### config.mk
export PLATFORM = asap7
export DESIGN_NAME = mvm_frame_driver
export DESIGN_NICKNAME = d
export VERILOG_FILES = /design/src/rtl/mvm_frame_driver.sv
export SDC_FILE = /design/constraint.sdc
export NUM_CORES = 1
export LEC_CHECK = 0
export BUFFER_PORTS_ARGS = -buffer_cell BUFx2_ASAP7_75t_R
export CAP_MARGIN = 25
export CORE_AREA = 1 1 18.7 18.9
export CORNER = TC
export DETAILED_ROUTE_END_ITERATION = 6
export DIE_AREA = 0 0 19.7 19.9
export MAX_ROUTING_LAYER = M5
export PLACE_DENSITY = 0.68
export SLEW_MARGIN = 20
export SYNTH_ARGS = -nofsm -noshare
export SYNTH_HDL_FRONTEND = slang
export SYNTH_SLANG_ARGS = --single-unit
export TNS_END_PERCENT = 1
### constraint.sdc
# times in ps, capacitances in fF
create_clock -name clk -period 640 [get_ports clk]
set_input_delay 128 -clock clk [delete_from_list [all_inputs] [get_ports clk]]
set_output_delay 128 -clock clk [all_outputs]
set_load 0.5 [all_outputs]
### src/rtl/mvm_frame_driver.sv
// Streams a 12-word operand frame (x then row-major M) to a multiplier and
// collects the three 16-bit row results it returns.
module mvm_frame_driver (
    input  logic        clk,
    input  logic        reset,
    input  logic        ld_en,
    input  logic [3:0]  ld_addr,
    input  logic [7:0]  ld_data,
    input  logic        start,
    output logic [7:0]  out_data,
    output logic        out_valid,
    input  logic        out_ready,
    input  logic [15:0] in_data,
    input  logic        in_valid,
    output logic        in_ready,
    output logic [15:0] res0,
    output logic [15:0] res1,
    output logic [15:0] res2,
    output logic        busy,
    output logic        done,
    output logic [7:0]  frame_cnt
);

    typedef enum logic [1:0] {IDLE, SEND, RECV, DONE} state_t;

    state_t      state;
    state_t      state_next;
    logic [7:0]  buffer [12];
    logic [3:0]  index;
    logic [1:0]  slot;
    logic [15:0] slot0;
    logic [15:0] slot1;

    always_ff @(posedge clk or negedge reset) begin
        if (!reset) state <= IDLE;
        else        state <= state_next;
    end

    always_comb begin
        state_next = state;
        case (state)
            IDLE: if (start) state_next = SEND;
            SEND: if (out_ready && index == 4'd11) state_next = RECV;
            RECV: if (in_valid && slot == 2'd2) state_next = DONE;
            DONE: state_next = IDLE;
            default: state_next = IDLE;
        endcase
    end

    // Operand buffer only accepts writes while idle so a frame in flight never changes.
    always_ff @(posedge clk or negedge reset) begin
        if (!reset) begin
            for (int i = 0; i < 12; i++) buffer[i] <= '0;
        end else if (state == IDLE && ld_en && ld_addr <= 4'd11) begin
            buffer[ld_addr] <= ld_data;
        end
    end

    always_ff @(posedge clk or negedge reset) begin
        if (!reset) begin
            index     <= '0;
            slot      <= '0;
            slot0     <= '0;
            slot1     <= '0;
            res0      <= '0;
            res1      <= '0;
            res2      <= '0;
            frame_cnt <= '0;
        end else begin
            case (state)
                IDLE: begin
                    index <= '0;
                    slot  <= '0;
                end
                SEND: begin
                    if (out_ready) index <= (index == 4'd11) ? 4'd0 : index + 4'd1;
                end
                RECV: begin
                    if (in_valid) begin
                        slot <= slot + 2'd1;
                        case (slot)
                            2'd0: slot0 <= in_data;
                            2'd1: slot1 <= in_data;
                            default: begin
                                // All three results are published on the same edge.
                                res0 <= slot0;
                                res1 <= slot1;
                                res2 <= in_data;
                            end
                        endcase
                    end
                end
                DONE: frame_cnt <= frame_cnt + 8'd1;
                default: ;
            endcase
        end
    end

    assign out_valid = (state == SEND);
    assign out_data  = out_valid ? buffer[index] : 8'd0;
    assign in_ready  = (state == RECV);
    assign busy      = (state != IDLE);
    assign done      = (state == DONE);

endmodule
### asap7_excerpts/config.mk
# Excerpt of asap7/config.mk
# A value set with ?= is a default, which the design's own settings replace.
export DONT_USE_CELLS          = *x1p*_ASAP7* *xp*_ASAP7*
export DONT_USE_CELLS          += SDF* ICG*
export IO_PLACER_H             ?= M4
export IO_PLACER_V             ?= M5
export PLACE_DENSITY ?= 0.60
export MIN_ROUTING_LAYER       ?= M2
export MIN_CLK_ROUTING_LAYER   ?= M4
export MAX_ROUTING_LAYER       ?= M7
### asap7_excerpts/tech.lef
# Excerpt of asap7/lef/asap7_tech_1x_201209.lef
LAYER M1
  TYPE ROUTING ;
  DIRECTION VERTICAL ;
  PITCH 0.036 ;
  WIDTH 0.018 ;
END M1
LAYER M2
  TYPE ROUTING ;
  DIRECTION HORIZONTAL ;
  WIDTH 0.018 ;
  PITCH 0.045 0.036 ;
END M2
LAYER M3
  TYPE ROUTING ;
  DIRECTION VERTICAL ;
  PITCH 0.036 ;
  WIDTH 0.018 ;
END M3
LAYER M4
  TYPE ROUTING ;
  DIRECTION HORIZONTAL ;
  PITCH 0.048 ;
  WIDTH 0.024 ;
END M4
LAYER M5
  TYPE ROUTING ;
  DIRECTION VERTICAL ;
  PITCH 0.048 ;
  WIDTH 0.024 ;
END M5
LAYER M6
  TYPE ROUTING ;
  DIRECTION HORIZONTAL ;
  PITCH 0.064 ;
  WIDTH 0.032 ;
END M6
LAYER M7
  TYPE ROUTING ;
  DIRECTION VERTICAL ;
  PITCH 0.064 ;
  WIDTH 0.032 ;
  TYPE ROUTING ;
  DIRECTION VERTICAL ;
END M7
# Excerpt of asap7/lef/asap7sc7p5t_28_R_1x_220121a.lef
SITE asap7sc7p5t
  CLASS CORE ;
  SIZE 0.054 BY 0.270 ;
END asap7sc7p5t
### asap7_excerpts/setRC.tcl
# Excerpt of asap7/setRC.tcl
# kohm/um and fF/um, for estimates until the routed wires are extracted.
set_layer_rc -layer M2 -resistance 4.62311E-02 -capacitance 1.84542E-01
set_layer_rc -layer M3 -resistance 3.63251E-02 -capacitance 1.53955E-01
set_layer_rc -layer M4 -resistance 2.03083E-02 -capacitance 1.89434E-01
set_layer_rc -layer M5 -resistance 1.93005E-02 -capacitance 1.71593E-01
set_layer_rc -layer M6 -resistance 1.18619E-02 -capacitance 1.76146E-01
set_layer_rc -layer M7 -resistance 1.25311E-02 -capacitance 1.47030E-01
set_wire_rc -signal -resistance 3.23151E-02 -capacitance 1.73323E-01
set_wire_rc -clock -resistance 5.13971E-02 -capacitance 1.44549E-01
### asap7_excerpts/cells.lib
/* An excerpt, not the whole library; the values are those that the flow read. It holds, for a
   selection of cell families, the type with the most instances after synthesis of the first run. It
   also covers part of the worst setup path after synthesis of the first run. Delay tables are given
   for some arcs of that path, cut to the rows and columns near its slews and loads. Where several
   tables fit an arc's edges, the slowest sets its delay; tables that set no delay on this path are
   left out. The other tables are samples, cut to their first index points. Units and nominal
   conditions, the same in each file, are given once. Other cells, attributes and tables are
   omitted. */
/* asap7/lib/NLDM/asap7sc7p5t_AO_RVT_TT_nldm_211120.lib.gz */
library (asap7sc7p5t_AO_RVT_TT_nldm_211120) {
  delay_model : table_lookup;
  capacitive_load_unit (1,ff);
  leakage_power_unit : "1pW";
  time_unit : "1ps";
  voltage_unit : "1V";
  nom_temperature : 25;
  nom_voltage : 0.7;
  operating_conditions (PVT_0P7V_25C) {
    process : 1;
    temperature : 25;
    voltage : 0.7;
  }
  lu_table_template (delay_template_7x7_x1) {
    variable_1 : input_net_transition;
    variable_2 : total_output_net_capacitance;
  }
  cell (AO21x1_ASAP7_75t_R) {
    area : 0.08748;
    leakage_power () {
      value : 121.333;
    }
    pin (Y) {
      direction : output;
      function : "(A1 * A2) + (B)";
    }
    pin (A1) {
      direction : input;
      capacitance : 0.556025;
    }
    pin (A2) {
      direction : input;
      capacitance : 0.57002;
    }
    pin (B) {
      direction : input;
      capacitance : 0.570737;
    }
  }
  cell (AO32x1_ASAP7_75t_R) {
    area : 0.11664;
    pin (Y) {
      direction : output;
      function : "(A1 * A2 * A3) + (B1 * B2)";
      timing () {
        related_pin : "B1";
        timing_sense : positive_unate;
        timing_type : combinational;
        when : "(A1 * A2 * !A3 * B2)";
        cell_rise (delay_template_7x7_x1) {
          index_1 ("20, 40, 80");
          index_2 ("0.72, 1.44, 2.88");
          values ( \
            "27.4928, 31.416, 38.1013", \
            "33.0769, 37.0781, 43.7982", \
            "40.7469, 44.8893, 51.7971" \
          );
        }
      }
    }
    pin (A1) {
      direction : input;
      capacitance : 0.502399;
    }
    pin (A2) {
      direction : input;
      capacitance : 0.416872;
    }
    pin (A3) {
      direction : input;
      capacitance : 0.465327;
    }
    pin (B1) {
      direction : input;
      capacitance : 0.443051;
    }
    pin (B2) {
      direction : input;
      capacitance : 0.401133;
    }
  }
}
/* asap7/lib/NLDM/asap7sc7p5t_INVBUF_RVT_TT_nldm_220122.lib.gz */
library (asap7sc7p5t_INVBUF_RVT_TT_nldm_211120) {
  lu_table_template (delay_template_7x7_x1) {
    variable_1 : input_net_transition;
    variable_2 : total_output_net_capacitance;
  }
  cell (BUFx3_ASAP7_75t_R) {
    area : 0.08748;
    pin (Y) {
      direction : output;
      function : "A";
      timing () {
        related_pin : "A";
        timing_sense : positive_unate;
        timing_type : combinational;
        cell_fall (delay_template_7x7_x1) {
          index_1 ("20, 40, 80");
          index_2 ("5.76, 11.52");
          values ( \
            "27.9728, 34.4761", \
            "34.4179, 41.1153", \
            "43.3931, 50.3196" \
          );
        }
      }
    }
    pin (A) {
      direction : input;
      capacitance : 0.62959;
    }
  }
  cell (INVx1_ASAP7_75t_R) {
    area : 0.04374;
    leakage_power () {
      value : 51.1588;
    }
    pin (Y) {
      direction : output;
      function : "!A";
      timing () {
        related_pin : "A";
        timing_sense : negative_unate;
        timing_type : combinational;
        cell_rise (delay_template_7x7_x1) {
          index_1 ("10, 20, 40, 80");
          index_2 ("1.44, 2.88");
          values ( \
            "11.6159, 17.3129", \
            "15.2686, 21.1646", \
            "20.6986, 28.2361", \
            "28.1233, 38.7407" \
          );
        }
      }
    }
    pin (A) {
      direction : input;
      capacitance : 0.619928;
    }
  }
}
/* asap7/lib/NLDM/asap7sc7p5t_OA_RVT_TT_nldm_211120.lib.gz */
library (asap7sc7p5t_OA_RVT_TT_nldm_211120) {
  cell (OA21x2_ASAP7_75t_R) {
    area : 0.10206;
    leakage_power () {
      value : 177.822;
    }
    pin (Y) {
      direction : output;
      function : "(A1 * B) + (A2 * B)";
    }
    pin (A1) {
      direction : input;
      capacitance : 0.554684;
    }
    pin (A2) {
      direction : input;
      capacitance : 0.584891;
    }
    pin (B) {
      direction : input;
      capacitance : 0.572654;
    }
  }
}
/* asap7/lib/NLDM/asap7sc7p5t_SEQ_RVT_TT_nldm_220123.lib */
library (asap7sc7p5t_SEQ_RVT_TT_nldm_220123) {
  lu_table_template (delay_template_7x7) {
    variable_1 : input_net_transition;
    variable_2 : total_output_net_capacitance;
  }
  power_lut_template (passive_power_template_7x1) {
    variable_1 : input_transition_time;
  }
  cell (DFFASRHQNx1_ASAP7_75t_R) {
    area : 0.37908;
    leakage_power () {
      value : 288.555;
    }
    pin (QN) {
      direction : output;
      function : "IQN";
      timing () {
        related_pin : "CLK";
        timing_sense : non_unate;
        timing_type : rising_edge;
        cell_fall (delay_template_7x7) {
          index_1 ("5, 10");
          index_2 ("2.88, 5.76");
          values ( \
            "67.2161, 80.6453", \
            "68.9454, 82.3745" \
          );
        }
      }
    }
    pin (CLK) {
      direction : input;
      capacitance : 0.462899;
      internal_power () {
        when : "(!D * !RESETN * !SETN * !QN)";
        rise_power (passive_power_template_7x1) {
          index_1 ("5, 10, 20");
          values ( \
            "0.267014, 0.264108, 0.259228" \
          );
        }
      }
    }
    pin (D) {
      direction : input;
      capacitance : 0.561679;
    }
    pin (RESETN) {
      direction : input;
      capacitance : 0.73979;
    }
    pin (SETN) {
      direction : input;
      capacitance : 1.07945;
    }
    ff (IQN,IQNN) {
      clear : "!SETN";
      clocked_on : "CLK";
      next_state : "!D";
      preset : "!RESETN";
    }
  }
}
/* asap7/lib/NLDM/asap7sc7p5t_SIMPLE_RVT_TT_nldm_211120.lib.gz */
library (asap7sc7p5t_SIMPLE_RVT_TT_nldm_211120) {
  lu_table_template (delay_template_7x7_x1) {
    variable_1 : input_net_transition;
    variable_2 : total_output_net_capacitance;
  }
  power_lut_template (power_template_7x7_x1) {
    variable_1 : input_transition_time;
    variable_2 : total_output_net_capacitance;
  }
  cell (AND2x2_ASAP7_75t_R) {
    area : 0.08748;
    pin (Y) {
      direction : output;
      function : "(A * B)";
      timing () {
        related_pin : "B";
        timing_sense : positive_unate;
        timing_type : combinational;
        cell_rise (delay_template_7x7_x1) {
          index_1 ("10, 20, 40");
          index_2 ("2.88, 5.76");
          values ( \
            "24.6474, 30.9179", \
            "27.6689, 33.958", \
            "32.8519, 39.2134" \
          );
        }
      }
    }
    pin (A) {
      direction : input;
      capacitance : 0.483326;
    }
    pin (B) {
      direction : input;
      capacitance : 0.526322;
    }
  }
  cell (AND3x1_ASAP7_75t_R) {
    area : 0.08748;
    pin (Y) {
      direction : output;
      function : "(A * B * C)";
      timing () {
        related_pin : "C";
        timing_sense : positive_unate;
        timing_type : combinational;
        cell_rise (delay_template_7x7_x1) {
          index_1 ("10, 20, 40");
          index_2 ("2.88, 5.76");
          values ( \
            "34.4878, 46.3021", \
            "36.2138, 48.0218", \
            "39.3041, 51.1692" \
          );
        }
      }
    }
    pin (A) {
      direction : input;
      capacitance : 0.589755;
    }
    pin (B) {
      direction : input;
      capacitance : 0.553015;
    }
    pin (C) {
      direction : input;
      capacitance : 0.55229;
    }
  }
  cell (NAND2x1_ASAP7_75t_R) {
    area : 0.08748;
    leakage_power () {
      value : 91.2355;
    }
    pin (Y) {
      direction : output;
      function : "(!A) + (!B)";
      internal_power () {
        related_pin : "B";
        rise_power (power_template_7x7_x1) {
          index_1 ("5, 10");
          index_2 ("0.72, 1.44, 2.88");
          values ( \
            "0.193895, 0.201608, 0.207855", \
            "0.186267, 0.19231, 0.1993" \
          );
        }
      }
    }
    pin (A) {
      direction : input;
      capacitance : 0.990183;
    }
    pin (B) {
      direction : input;
      capacitance : 0.990331;
    }
  }
}
## Yosys cells after proc, flatten, opt, wreduce, memory -nomap -nowiden

Index checks and enable logic that the tools add are counted.

- $add $sub $neg: 3
- $mul: 0
- Div/mod/pow operators: 0
- Order comparisons: 4
- Equality and inequality tests: 11
- Shift operators: 0
- Multiplexer cells: 16
- Bitwise gates (word level): 3
- Reduce and logical (&&, ||, !) cells: 17

Operators with widths:

| operator | number |
|---|---|
| $bwmux W96 | 1 |
| $bmux W8 S4 | 1 |
| $demux W8 S4 | 1 |
| $mux W8 | 4 |
| $reduce_and A3 Y1 | 4 |
| $ge A5 B5 Y1 const B | 2 |
| $not A4 Y5 | 2 |
| $add A8 B1 Y8 const B | 1 |
| $mux W2 | 4 |
| $mux W4 | 2 |
| $pmux W2 S4 | 1 |
| $pmux W4 S2 | 1 |
| $eq A2 B2 Y1 const B | 3 |
| $ne A2 B1 Y1 const B | 3 |
| $reduce_bool A2 Y1 | 3 |
| $logic_and A1 B1 Y1 | 5 |
| $lt A5 B1 Y1 const B | 1 |
| $add A4 B1 Y4 const B | 1 |
| $eq A2 B1 Y1 const B | 2 |
| $eq A4 B4 Y1 const B | 1 |
| $le A4 B4 Y1 const B | 1 |
| $logic_not A2 Y1 | 2 |
| $ne A2 B2 Y1 const B | 2 |
| $pmux W2 S2 | 1 |
| 4 further kinds | 5 |

- Bits in registers: 192
- Bits in latches: 0
- Bits in writable memories: 0
- Memory bits (read-only): 0
- Logic and storage cells: 75
- Memories: 0

## Longest topological paths before layout

Gate-level depths: netlist of the first run.

- Word-level depth: 6
- Depth in mapped cells: 7
- Gate-level depth less buffers: 4

## Least setup slack after synthesis of the first run

OpenSTA, ideal clock, no wires.

- Path type: register -> output
- Start point: reg state[0]
- End point: out out_data[6]
- Data arrival time: 226.6 ps
- Setup slack: 285.4 ps
- Stages on the path, launching flop included: 6
- Path through: DFFASRHQNx1 BUFx3 INVx1 AND2x2 AND3x1 AO32x1

- Word-level cells in the longest chain between the ends: 2

RTL lines:

| item | RTL line | source |
|---|---|---|
| start: declaration | 26 | `state_t state;` |
| start signal: assignment | 36 | `else state <= state_next;` |
| $eq A2 B1 Y1 | 99 | `assign out_valid = (state == SEND);` |
| via out_valid | 11 | `output logic out_valid,` |
| $mux W8 | 100 | `assign out_data = out_valid ? buffer[index] : 8'd0;` |
| end: declaration | 10 | `output logic [7:0] out_data,` |

The timed path passes the listed nets, and every way through them passes these cells.

## Worst setup path after layout of the first run

- Start point: reg index[2]
- End point: out out_data[4]

- Word-level cells in the longest chain between the ends: 5

RTL lines:

| item | RTL line | source |
|---|---|---|
| start: declaration | 29 | `logic [3:0] index;` |
| start signal: assignment | 76 | `if (out_ready) index <= (index == 4'd11) ? 4'd0 : index + 4'd1;` |
| $not A4 Y5 (not written as such) | 100 |  |
| $bmux W8 S4 | 100 |  |
| $mux W8 (not written as such) (2 in series) | 100 |  |
| $mux W8 | 100 |  |

No other way between the ends. The select of a mux whose other input is x is not followed.

## Use of the excerpt's cells after synthesis of the first run

Cells by type:

| library cell | number | total area (sq um) |
|---|---|---|
| DFFASRHQNx1 | 192 | 72.783 |
| NAND2x1 | 190 | 16.621 |
| OA21x2 | 148 | 15.105 |
| INVx1 | 108 | 4.724 |
| AO21x1 | 45 | 3.937 |
| AND2x2 | 19 | 1.662 |
| BUFx3 | 18 | 1.575 |
| AO32x1 | 10 | 1.166 |
| AND3x1 | 7 | 0.612 |
| other types (20) | 179 | 19.873 |
| total | 916 | 138.058 |

## Slew, load and delay along the worst setup path after synthesis of the first run

OpenSTA, ideal clock, no wires.

- Path type: register -> output
- Clock arrival at the launching flip-flop: 0.0 ps

Arcs:

| library cell | timing arc | edge in and out | slew at the input (ps) | fanout | load (fF) | arc delay (ps) |
|---|---|---|---|---|---|---|
| DFFASRHQNx1 | CLK -> QN | rise -> fall | 0.0 | 4 | 4.57 | 73.4 |
| BUFx3 | A -> Y | fall -> fall | 48.9 | 10 | 7.27 | 38.2 |
| INVx1 | A -> Y | fall -> rise | 21.8 | 4 | 2.05 | 18.3 |
| AND2x2 | B -> Y | rise -> rise | 23.1 | 6 | 3.09 | 28.9 |
| AND3x1 | C -> Y | rise -> rise | 19.0 | 8 | 3.25 | 37.6 |
| AO32x1 | B1 -> Y | rise -> rise | 34.1 | 1 | 0.50 | 30.2 |

- Data arrival time: 226.6 ps
- Data required time: 512.0 ps
- Setup slack: 285.4 ps

==> flow_metrics.env, run 1 <==
export IMPL_grt_max_degree=112
export IMPL_clock_sinks=192
export IMPL_clock_skew_ps=5.74
export IMPL_area_delta_synth_final_pct=14.0
export IMPL_worstMarginPinSlew_ps=243
export IMPL_crit_slowest_cell="DFFASRHQNx1"
export IMPL_cts_resized=0
export IMPL_routed_via_density=6.82
export IMPL_tns_ps=0
export IMPL_die_w_um=19.7
export IMPL_antenna_cells=0
export IMPL_layout_drive_gt1_share_pct=31.0
export IMPL_drc=0
export IMPL_cp_end_kind="output pin"
export IMPL_synth_area_per_cell_um2=0.151
export IMPL_syn_inst=916
export IMPL_core_area_um2=315
export IMPL_period_needed_ps=554
export IMPL_yosysWarningCount=1
export IMPL_critPathMaxFanout=21
export IMPL_reg2reg_slack_ps=248
export IMPL_fmax_mhz=1800
export IMPL_vdd_drop_max_uv=2580
export IMPL_grt_overflow=0
export IMPL_gp_congestion=0.579
export IMPL_r2r_start="state[1]$_DFFE_PN0P_"
export IMPL_hold_path_class="primary input to asynchronous set/reset pin"
export IMPL_holdWs_ps=47.0
export IMPL_worstPathCellList="INVx1 > OA211x2 > OR3x1 > AO32x1 > BUFx2"
export IMPL_dp_hpwl_mm=1.80
export IMPL_route_m4_wl_um=251
export IMPL_drt_iter0_drc=213
export IMPL_io_buffers=101
export IMPL_post_route_cell_area_um2=157
export IMPL_start_util_pct=43.9
export IMPL_vias=8939
export IMPL_wl_m3_mm=1.28
export IMPL_post_route_period_util_pct=86.6
export IMPL_wirelength_mm=2.63
export IMPL_wire_per_inst_um=2.01
export IMPL_ios=102
export IMPL_cts_buffer_depth=2
export IMPL_async_reset_ff_share_pct=100
export IMPL_relSlewSlack_pct=24.0
export IMPL_slew_viol_final=0
export IMPL_wl_m2_mm=1.03
export IMPL_path_class="flip-flop to output pin"
export IMPL_place_area_um2=151
export IMPL_first_pass_iters=4
export IMPL_rsz0062_at_grt="no"
export IMPL_r2r_end="res2[14]$_DFFE_PN0P_"
export IMPL_synth_cell_types=29
export IMPL_r2r_worst_path_cells=5
export IMPL_die_height_um=19.9
export IMPL_ctsRootBufferMaster="BUFx4"
export IMPL_required_ps=512
export IMPL_clk_latency_ps=87
export IMPL_h_tree_depth=4
export IMPL_ant_nets=0
export IMPL_cp_arrival_ps=426
export IMPL_cts_buffers=17
export IMPL_cellLeakagePower_nw=121
export IMPL_ys_flop_type="DFFASRHQNx1"
export IMPL_hold_violations=0
export IMPL_grt_pass1_wl_mm=4.13
export IMPL_cts_hold_buf=0
export IMPL_num_rows=66
export IMPL_fin_nets=1201
export IMPL_power_density_nw_per_um2=6690
export IMPL_clk_pin_slew_ps=18
export IMPL_critPathMaxStageDelay_ps=111
export IMPL_cts_tree="built"
export IMPL_post_cts_setup_buffer_count=0
export IMPL_grt_pass1_vias=7855
export IMPL_setup_viol=0
export IMPL_ys_seq_area_share_pct=52.7
export IMPL_syn_area_um2=138
export IMPL_cp_start_kind="flip-flop"
export IMPL_dieArea_um2=392
export IMPL_outcome="finished, final reports clean"
export IMPL_track_usage_pct=10.8
export IMPL_ys_ff_latch=192
export IMPL_drv_cap=0
flip-flops by register name (all words and copies together) (netlist names):
signal	cells
buffer	96
index	4
res2	16
slot	2
res1	16
slot0	16
res0	16
frame_cnt	8
slot1	16
state	2
worst max-delay path by stage:
stage                          from  cells past startpoint          end  slack [ps]
4_1_cts        index[2]$_DFFE_PN0P_                      5  out_data[3]          84
3_5_place_dp   index[2]$_DFFE_PN0P_                      5  out_data[3]         177
2_1_floorplan  state[0]$_DFFE_PN0P_                      5  out_data[6]         285
5_1_grt        index[2]$_DFFE_PN0P_                      5  out_data[3]          63
6_report       index[2]$_DFFE_PN0P_                      5  out_data[4]          86
3_3_place_gp   index[2]$_DFFE_PN0P_                      5  out_data[3]         183
synth_stat cells (7+ instances only):
cell	instances	share of area, %
BUFx12f	7	1.3
OA21x2	148	11
AND3x1	7	0.44
NOR2x1	21	1.3
OA211x2	40	3.4
BUFx6f	8	0.84
OR5x1	11	0.93
AND2x2	19	1.2
OR3x1	19	1.2
OR2x2	9	0.57
DFFASRHQNx1	192	53
BUFx3	18	1.1
AO32x1	10	0.84
INVx1	108	3.4
BUFx2	31	1.6
OAI21x1	10	0.84
AO21x1	45	2.9
NAND2x1	190	12
critical path, delay by kind of cell, from the launching register on:
kind,cells,cell delay [ps]
flip-flops,1,111
AO/OA/AOI/OAI,2,100
AND/OR/NAND/NOR,1,29
buffers and inverters,2,97
per-layer routing:
| metal | vias up | part of all wire (%) | GRT usage (%) |
|---|---|---|---|
| M1 | 3280 | - | - |
| M2 | 5121 | 39 | 19.8 |
| M3 | 477 | 49 | 16.5 |
| M4 | 61 | 9.5 | 2.46 |
| M5 | 0 | 2.4 | 1.92 |
| M6 | 0 | 0 | - |
| M7 | - | 0 | - |
where the power goes:
group,leakage (nW),switching (mW),internal (mW)
clock,7.21,0.146,0.130
combinational,78.9,0.163,0.188
sequential,35.3,0.0551,0.370
logic make-up after synthesis:
family | synth area share (%)
and+or+nand+nor | 18.7
AOI/OAI and AO/OA | 19.0
DFF | 52.7
xor gates and xnor gates | 0.824
other | 0.0317
buffers and inverters | 8.75
stage by stage:
step / utilization, % / total power, mW / cells / setup slack, ps
after detailed placement: 48.1 / 0.781 / 1280 / 177
after global placement: 48.1 / 0.780 / 1280 / 183
after floorplan: - / 0.712 / 1107 / 285
after CTS: 50.0 / 1.06 / 1311 / 84.1
after global routing: 50.0 / 1.09 / 1311 / 63.3
final: 50.0 / 1.05 / 1311 / 85.9
placed cells by master (no fill, tap or decap), drive strengths merged:
| cell | n |
|---|---|
| AO22 | 1 |
| NOR3 | 1 |
| AND5 | 2 |
| OR5 | 11 |
| XNOR2 | 7 |
| OA211 | 40 |
| CKINVDC | 5 |
| DFFASRHQN | 192 |
| AO32 | 10 |
| NOR2 | 21 |
| NAND3 | 1 |
| BUF | 128 |
| NAND2 | 190 |
| OR3 | 19 |
| AO21 | 45 |
| INV | 116 |
| OA21 | 148 |
| TIEHI | 192 |
| OR4 | 5 |
| AND3 | 7 |
| OR2 | 9 |
| AND2 | 19 |
| OAI21 | 10 |
cell type report:
| cell class | instances | area [um^2] |
|---|---|---|
| fill | 1641 | 157 |
| sequential | 192 | 72.8 |
| multi-input combinational | 546 | 53.1 |
| tie | 192 | 8.40 |
| timing repair buffer | 109 | 8.34 |
| inverter | 109 | 4.78 |
| tap | 132 | 3.85 |
| clock buffer | 19 | 3.62 |
| clock inverter | 12 | 2.51 |
No activity file was read; power rests on OpenSTA's default activity.
==> inputs of run 2 (changes only) <==
Settings changed: GPL_TIMING_DRIVEN set to 0.
==> flow_metrics.env, run 2 (synthesis results as in run 1) <==
export IMPL_rsz0062_at_grt="no"
export IMPL_multi_input_area_um2=53.1
export IMPL_dieArea_um2=392
export IMPL_vdd_drop_max_uv=2380
export IMPL_ant_nets=0
export IMPL_cellLeakagePower_nw=138
export IMPL_outcome="finished, final reports clean"
export IMPL_relSlewSlack_pct=59.2
export IMPL_cts_buffers=17
export IMPL_post_route_period_util_pct=77.5
export IMPL_grt_overflow=0
export IMPL_drc=0
export IMPL_wirelength_mm=2.93
export IMPL_core_area_um2=315
export IMPL_die_height_um=19.9
export IMPL_grt_pass1_vias=8555
export IMPL_fmax_mhz=2010
export IMPL_clock_skew_ps=7.95
export IMPL_vias=9310
export IMPL_wire_per_inst_um=2.13
export IMPL_clock_sinks=192
export IMPL_drv_cap=0
export IMPL_hold_violations=0
export IMPL_power_density_nw_per_um2=6530
export IMPL_track_usage_pct=12.1
export IMPL_cts_hold_buf=0
export IMPL_hold_path_class="primary input to asynchronous set/reset pin"
export IMPL_required_ps=512
export IMPL_clk_latency_ps=90
export IMPL_num_rows=66
export IMPL_ctsRootBufferMaster="BUFx4"
export IMPL_cts_tree="built"
export IMPL_power_internal_uw=699
export IMPL_worstMarginPinSlew_ps=131
export IMPL_final_cell_mix="DFFASRHQNx1 (192), TIEHIx1 (192), NAND2x1 (190)"
export IMPL_largest_reg_flops=96
export IMPL_p_switching_uw=375
export IMPL_cts_resized=0
export IMPL_antenna_cells=0
export IMPL_p_comb_share_pct=35.5
export IMPL_first_pass_iters=4
export IMPL_grt_pass1_wl_mm=4.58
export IMPL_r2r_worst_path_cells=7
export IMPL_cp_arrival_ps=368
export IMPL_layout_drive_gt1_share_pct=34.4
export IMPL_routed_via_density=6.78
export IMPL_register_area_um2=72.8
export IMPL_seq_power_share_pct=38.7
export IMPL_fin_nets=1263
export IMPL_cp_end_kind="output pin"
export IMPL_grt_max_degree=80
export IMPL_post_cts_setup_buffer_count=0
export IMPL_gp_congestion=0.635
export IMPL_nFillCells=1629
export IMPL_io_buffers=101
export IMPL_drt_iter0_drc=210
export IMPL_critPathMaxFanout=10
export IMPL_top_register="buffer"
export IMPL_dp_hpwl_mm=2.11
export IMPL_area_delta_synth_final_pct=19.2
export IMPL_clk_pin_slew_ps=22
export IMPL_h_tree_depth=4
export IMPL_period_needed_ps=496
export IMPL_clkPwrFrac_pct=25.8
export IMPL_total_power_mw=1.07
export IMPL_reg2reg_slack_ps=347
export IMPL_cp_start_kind="flip-flop"
export IMPL_start_util_pct=43.9
export IMPL_path_class="flip-flop to output pin"
export IMPL_cts_buffer_depth=2
export IMPL_tns_ps=0
export IMPL_ios=102
export IMPL_die_w_um=19.7
export IMPL_slew_viol_final=0
export IMPL_setup_viol=0
export IMPL_swShare_pct=34.9
-- run 2: changes by cell type in the layout (fill, tap and decap cells not counted), moves of 2 or more --
cell and change:
BUFx2 +30, BUFx12f +7, BUFx4f +4, INVx6 +2, BUFx3 +13, BUFx24 +2, BUFx6f +6
-- run 2: metrics by stage --
step | setup WS [ps] | cells | cell area (um^2) | hold WS [ps] | util, %
4_1_cts | 144 | 1373 | 165 | 41.2 | 52.3
6_report | 144 | 1373 | 165 | 41.8 | 52.3
3_3_place_gp | 161 | 1340 | 158 | 66.0 | 50.1
2_1_floorplan | 285 | 1107 | 146 | 64.5 | -
3_5_place_dp | 240 | 1342 | 159 | 67.3 | 50.4
5_1_grt | 129 | 1373 | 165 | 37.9 | 52.3
-- run 2: path summary, 6_finish.rpt --
| kind | from | endpoint |
|---|---|---|
| max | state[0]$_DFFE_PN0P_ | out_data[6] |
| min | reset | res2[0]$_DFFE_PN0P_ |
| max reg2reg | state[1]$_DFFE_PN0P_ | buffer[77]$_DFFE_PN0P_ |
| min reg2reg | slot0[12]$_DFFE_PN0P_ | res0[12]$_DFFE_PN0P_ |
| max in group asynchronous | reset | buffer[45]$_DFFE_PN0P_ |
| min in group clk | in_data[1] | slot0[1]$_DFFE_PN0P_ |
-- run 2: layout make-up --
class | count | share of cell area (%)
Clock inverter | 13 | 1.44
Sequential cell | 192 | 44.2
Tie cell | 192 | 5.11
Buffer | 68 | 4.44
Tap cell | 132 | 2.34
Inverter | 109 | 2.91
Timing Repair Buffer | 103 | 5.07
Multi-Input combinational cell | 546 | 32.3
Clock buffer | 18 | 2.15
-- run 2: per-layer routing --
layer | track usage, % | wire length [um] | part of all wire [%]
M5 | 1.83 | 63 | 2.2
M6 | - | 0 | 0
M4 | 2.66 | 287 | 9.8
M7 | - | 0 | 0
M2 | 21.7 | 1120 | 38
M3 | 19.1 | 1460 | 50
-- run 2: critical path: stages (launching register included) --
cell and delay [ps]:
DFFASRHQNx1 82, BUFx3 41, INVx1 22, AND2x2 32, AND3x1 42, AO32x1 39
BUFx2 22
-- run 2: power by group through the flow --
stage | combinational [mW] | sequential, mW | clock, mW
finish | 0.381 | 0.416 | 0.277
global route | 0.399 | 0.420 | 0.290
CTS | 0.380 | 0.416 | 0.281
detailed placement | 0.378 | 0.424 | 0
global placement | 0.374 | 0.426 | 0
floorplan | 0.294 | 0.418 | 0
==> inputs of run 3 (changes only) <==
Settings changed: ABC_AREA set to 1, CORE_AREA 1 1 18.7 18.9 to 1 1 19.6 19.8, DIE_AREA 0 0 19.7 19.9 to 0 0 20.6 20.8.
Clock period 640 ps to 480 ps, I/O delays scaled along.
==> flow_metrics.env, run 3 <==
export IMPL_cp_arrival_ps=360
export IMPL_drv_cap=0
export IMPL_final_common_cell="OAI21x1"
export IMPL_cts_buffers=17
export IMPL_ios=102
export IMPL_first_pass_iters=4
export IMPL_track_usage_pct=12.1
export IMPL_worstPathCellList="BUFx4f > INVx2 > BUFx3 > OAI21x1 > AOI21x1 > NOR2x1 > AOI21x1 > BUFx2"
export IMPL_routed_via_density=6.66
export IMPL_post_cts_setup_buffer_count=0
export IMPL_crit_top_cell="AOI21x1"
export IMPL_grt_pass1_wl_mm=5.03
export IMPL_ys_flop_type="DFFASRHQNx1"
export IMPL_yosysWarningCount=1
export IMPL_antenna_cells=0
export IMPL_largest_reg_flops=96
export IMPL_cellLeakagePower_nw=128
export IMPL_area_delta_synth_final_pct=17.5
export IMPL_cts_tree="built"
export IMPL_synthTopCellsByCount="OAI21x1 (270), DFFASRHQNx1 (192), INVx1 (174), NOR2x1 (118), AO21x1 (58)"
export IMPL_yosysTopAreaCell="DFFASRHQNx1"
export IMPL_slew_viol_final=0
export IMPL_wirelength_mm=3.20
export IMPL_num_rows=69
export IMPL_worstMarginPinSlew_ps=156
export IMPL_core_area_um2=345
export IMPL_outcome="finished, final reports clean"
export IMPL_nFillCells=1811
export IMPL_clock_skew_ps=8.38
export IMPL_tns_ps=0
export IMPL_hold_path_class="primary input to asynchronous set/reset pin"
export IMPL_dp_hpwl_mm=2.37
export IMPL_cp_start_kind="flip-flop"
export IMPL_crit_slowest_cell="DFFASRHQNx1"
export IMPL_clk_latency_ps=90
export IMPL_syn_area_um2=153
export IMPL_grt_overflow=0
export IMPL_ant_nets=0
export IMPL_critPathMaxFanout=10
export IMPL_drt_iter0_drc=168
export IMPL_grt_max_degree=76
export IMPL_die_height_um=20.8
export IMPL_fin_nets=1387
export IMPL_worst_slack_ps=23.9
export IMPL_layout_drive_gt1_share_pct=18.3
export IMPL_cts_hold_buf=0
export IMPL_path_class="flip-flop to output pin"
export IMPL_synth_cell_types=32
export IMPL_clock_sinks=192
export IMPL_post_route_period_util_pct=95.0
export IMPL_preCtsSetupSlack_ps=119
export IMPL_ys_ff_latch=192
export IMPL_cts_resized=0
export IMPL_async_reset_ff_share_pct=100
export IMPL_io_buffers=101
export IMPL_hold_violations=0
export IMPL_grt_pass1_vias=9210
export IMPL_top_register="buffer"
export IMPL_cts_buffer_depth=2
export IMPL_synth_area_leaders="DFFASRHQNx1 (48%), OAI21x1 (21%), NOR2x1 (6.8%)"
export IMPL_power_density_nw_per_um2=11700
export IMPL_ys_seq_area_share_pct=47.7
export IMPL_die_w_um=20.6
export IMPL_cp_end_kind="output pin"
export IMPL_required_ps=384
export IMPL_syn_inst=1040
export IMPL_rsz0062_at_grt="no"
export IMPL_fmax_mhz=2190
export IMPL_setup_viol=0
export IMPL_gp_congestion=0.615
export IMPL_dieArea_um2=428
export IMPL_ctsRootBufferMaster="BUFx4"
export IMPL_synth_top_area_share_pct=47.7
export IMPL_vdd_drop_max_uv=3710
export IMPL_critPathMaxStageDelay_ps=59
export IMPL_period_needed_ps=456
export IMPL_h_tree_depth=4
export IMPL_wire_per_inst_um=2.13
export IMPL_final_cell_mix="OAI21x1 (270), DFFASRHQNx1 (192), TIEHIx1 (192)"
export IMPL_synth_area_per_cell_um2=0.147
export IMPL_clk_pin_slew_ps=19
export IMPL_drc=0
export IMPL_start_util_pct=44.2
export IMPL_synth_most_common_cell="OAI21x1"
export IMPL_vias=10000
export IMPL_relSlewSlack_pct=51.2
==> run 3: cell type report <==
class	count	area [um^2]	share of cell area, %
Inverter	183	8.16	4.55
Tap cell	138	4.02	2.24
Clock inverter	13	2.26	1.26
Clock buffer	19	3.75	2.09
Timing Repair Buffer	103	8.34	4.65
Buffer	64	7.70	4.29
Multi-Input combinational cell	600	63.9	35.6
Tie cell	192	8.40	4.68
Sequential cell	192	72.8	40.6
==> run 3: per-layer routing <==
layer | vias to the layer above | track usage, % | wire [um]
M7 | - | - | 0
M6 | 0 | - | 0
M5 | 0 | 1.73 | 65
M4 | 77 | 1.92 | 241
M3 | 505 | 18.6 | 1600
M2 | 5682 | 23.2 | 1290
M1 | 3748 | - | -
==> run 3: kinds of logic (layout without fill, tap and decap cells) <==
group | count (synthesis) | after routing | synth area share, %
and+or+nand+nor | 213 | 213 | 13.1
buffers and inverters | 247 | 382 | 10.4
DFF | 192 | 192 | 47.7
AOI/OAI and AO/OA | 379 | 379 | 28.0
xor gates and xnor gates | 8 | 8 | 0.841
other | 1 | 192 | 0.0287
==> run 3: power by group <==
group	internal [mW]	switching, mW
clock network	0.179	0.198
registers	0.719	0.141
logic	0.358	0.509
==> run 3: worst paths after layout <==
check | startpoint | slack (ps) | cells after the start | endpoint
worst max-delay path | index[1]$_DFFE_PN0P_ | 24 | 8 | out_data[1]
worst min-delay path | reset | 7 | 1 | res0[7]$_DFFE_PN0P_
worst max register to register | state[0]$_DFFE_PN0P_ | 208 | 6 | buffer[66]$_DFFE_PN0P_
worst min register to register | slot0[5]$_DFFE_PN0P_ | 58 | 1 | slot0[5]$_DFFE_PN0P_
max in group asynchronous | reset | 292 | 3 | buffer[0]$_DFFE_PN0P_
min in group clk | in_data[9] | 30 | 3 | slot1[9]$_DFFE_PN0P_
==> run 3: metrics by stage <==
step | util (%) | total power [mW] | hold WS, ps | std cells | area [um^2]
after floorplan | - | 1.55 | 56.8 | 1231 | 161
after global placement | 50.0 | 1.73 | 58.1 | 1470 | 172
after detailed placement | 50.2 | 1.75 | 58.5 | 1472 | 173
after CTS | 52.0 | 2.12 | 8.81 | 1504 | 179
after global routing | 52.0 | 2.19 | 4.94 | 1504 | 179
final | 52.0 | 2.10 | 7.06 | 1504 | 179
==> run 3: critical path: cells and delay by family, from the launching register on <==
kind	cells	cell delay, ps
AND/OR/NAND/NOR	1	18
buffers and inverters	4	120
flip-flops	1	59
AO/OA/AOI/OAI	3	62
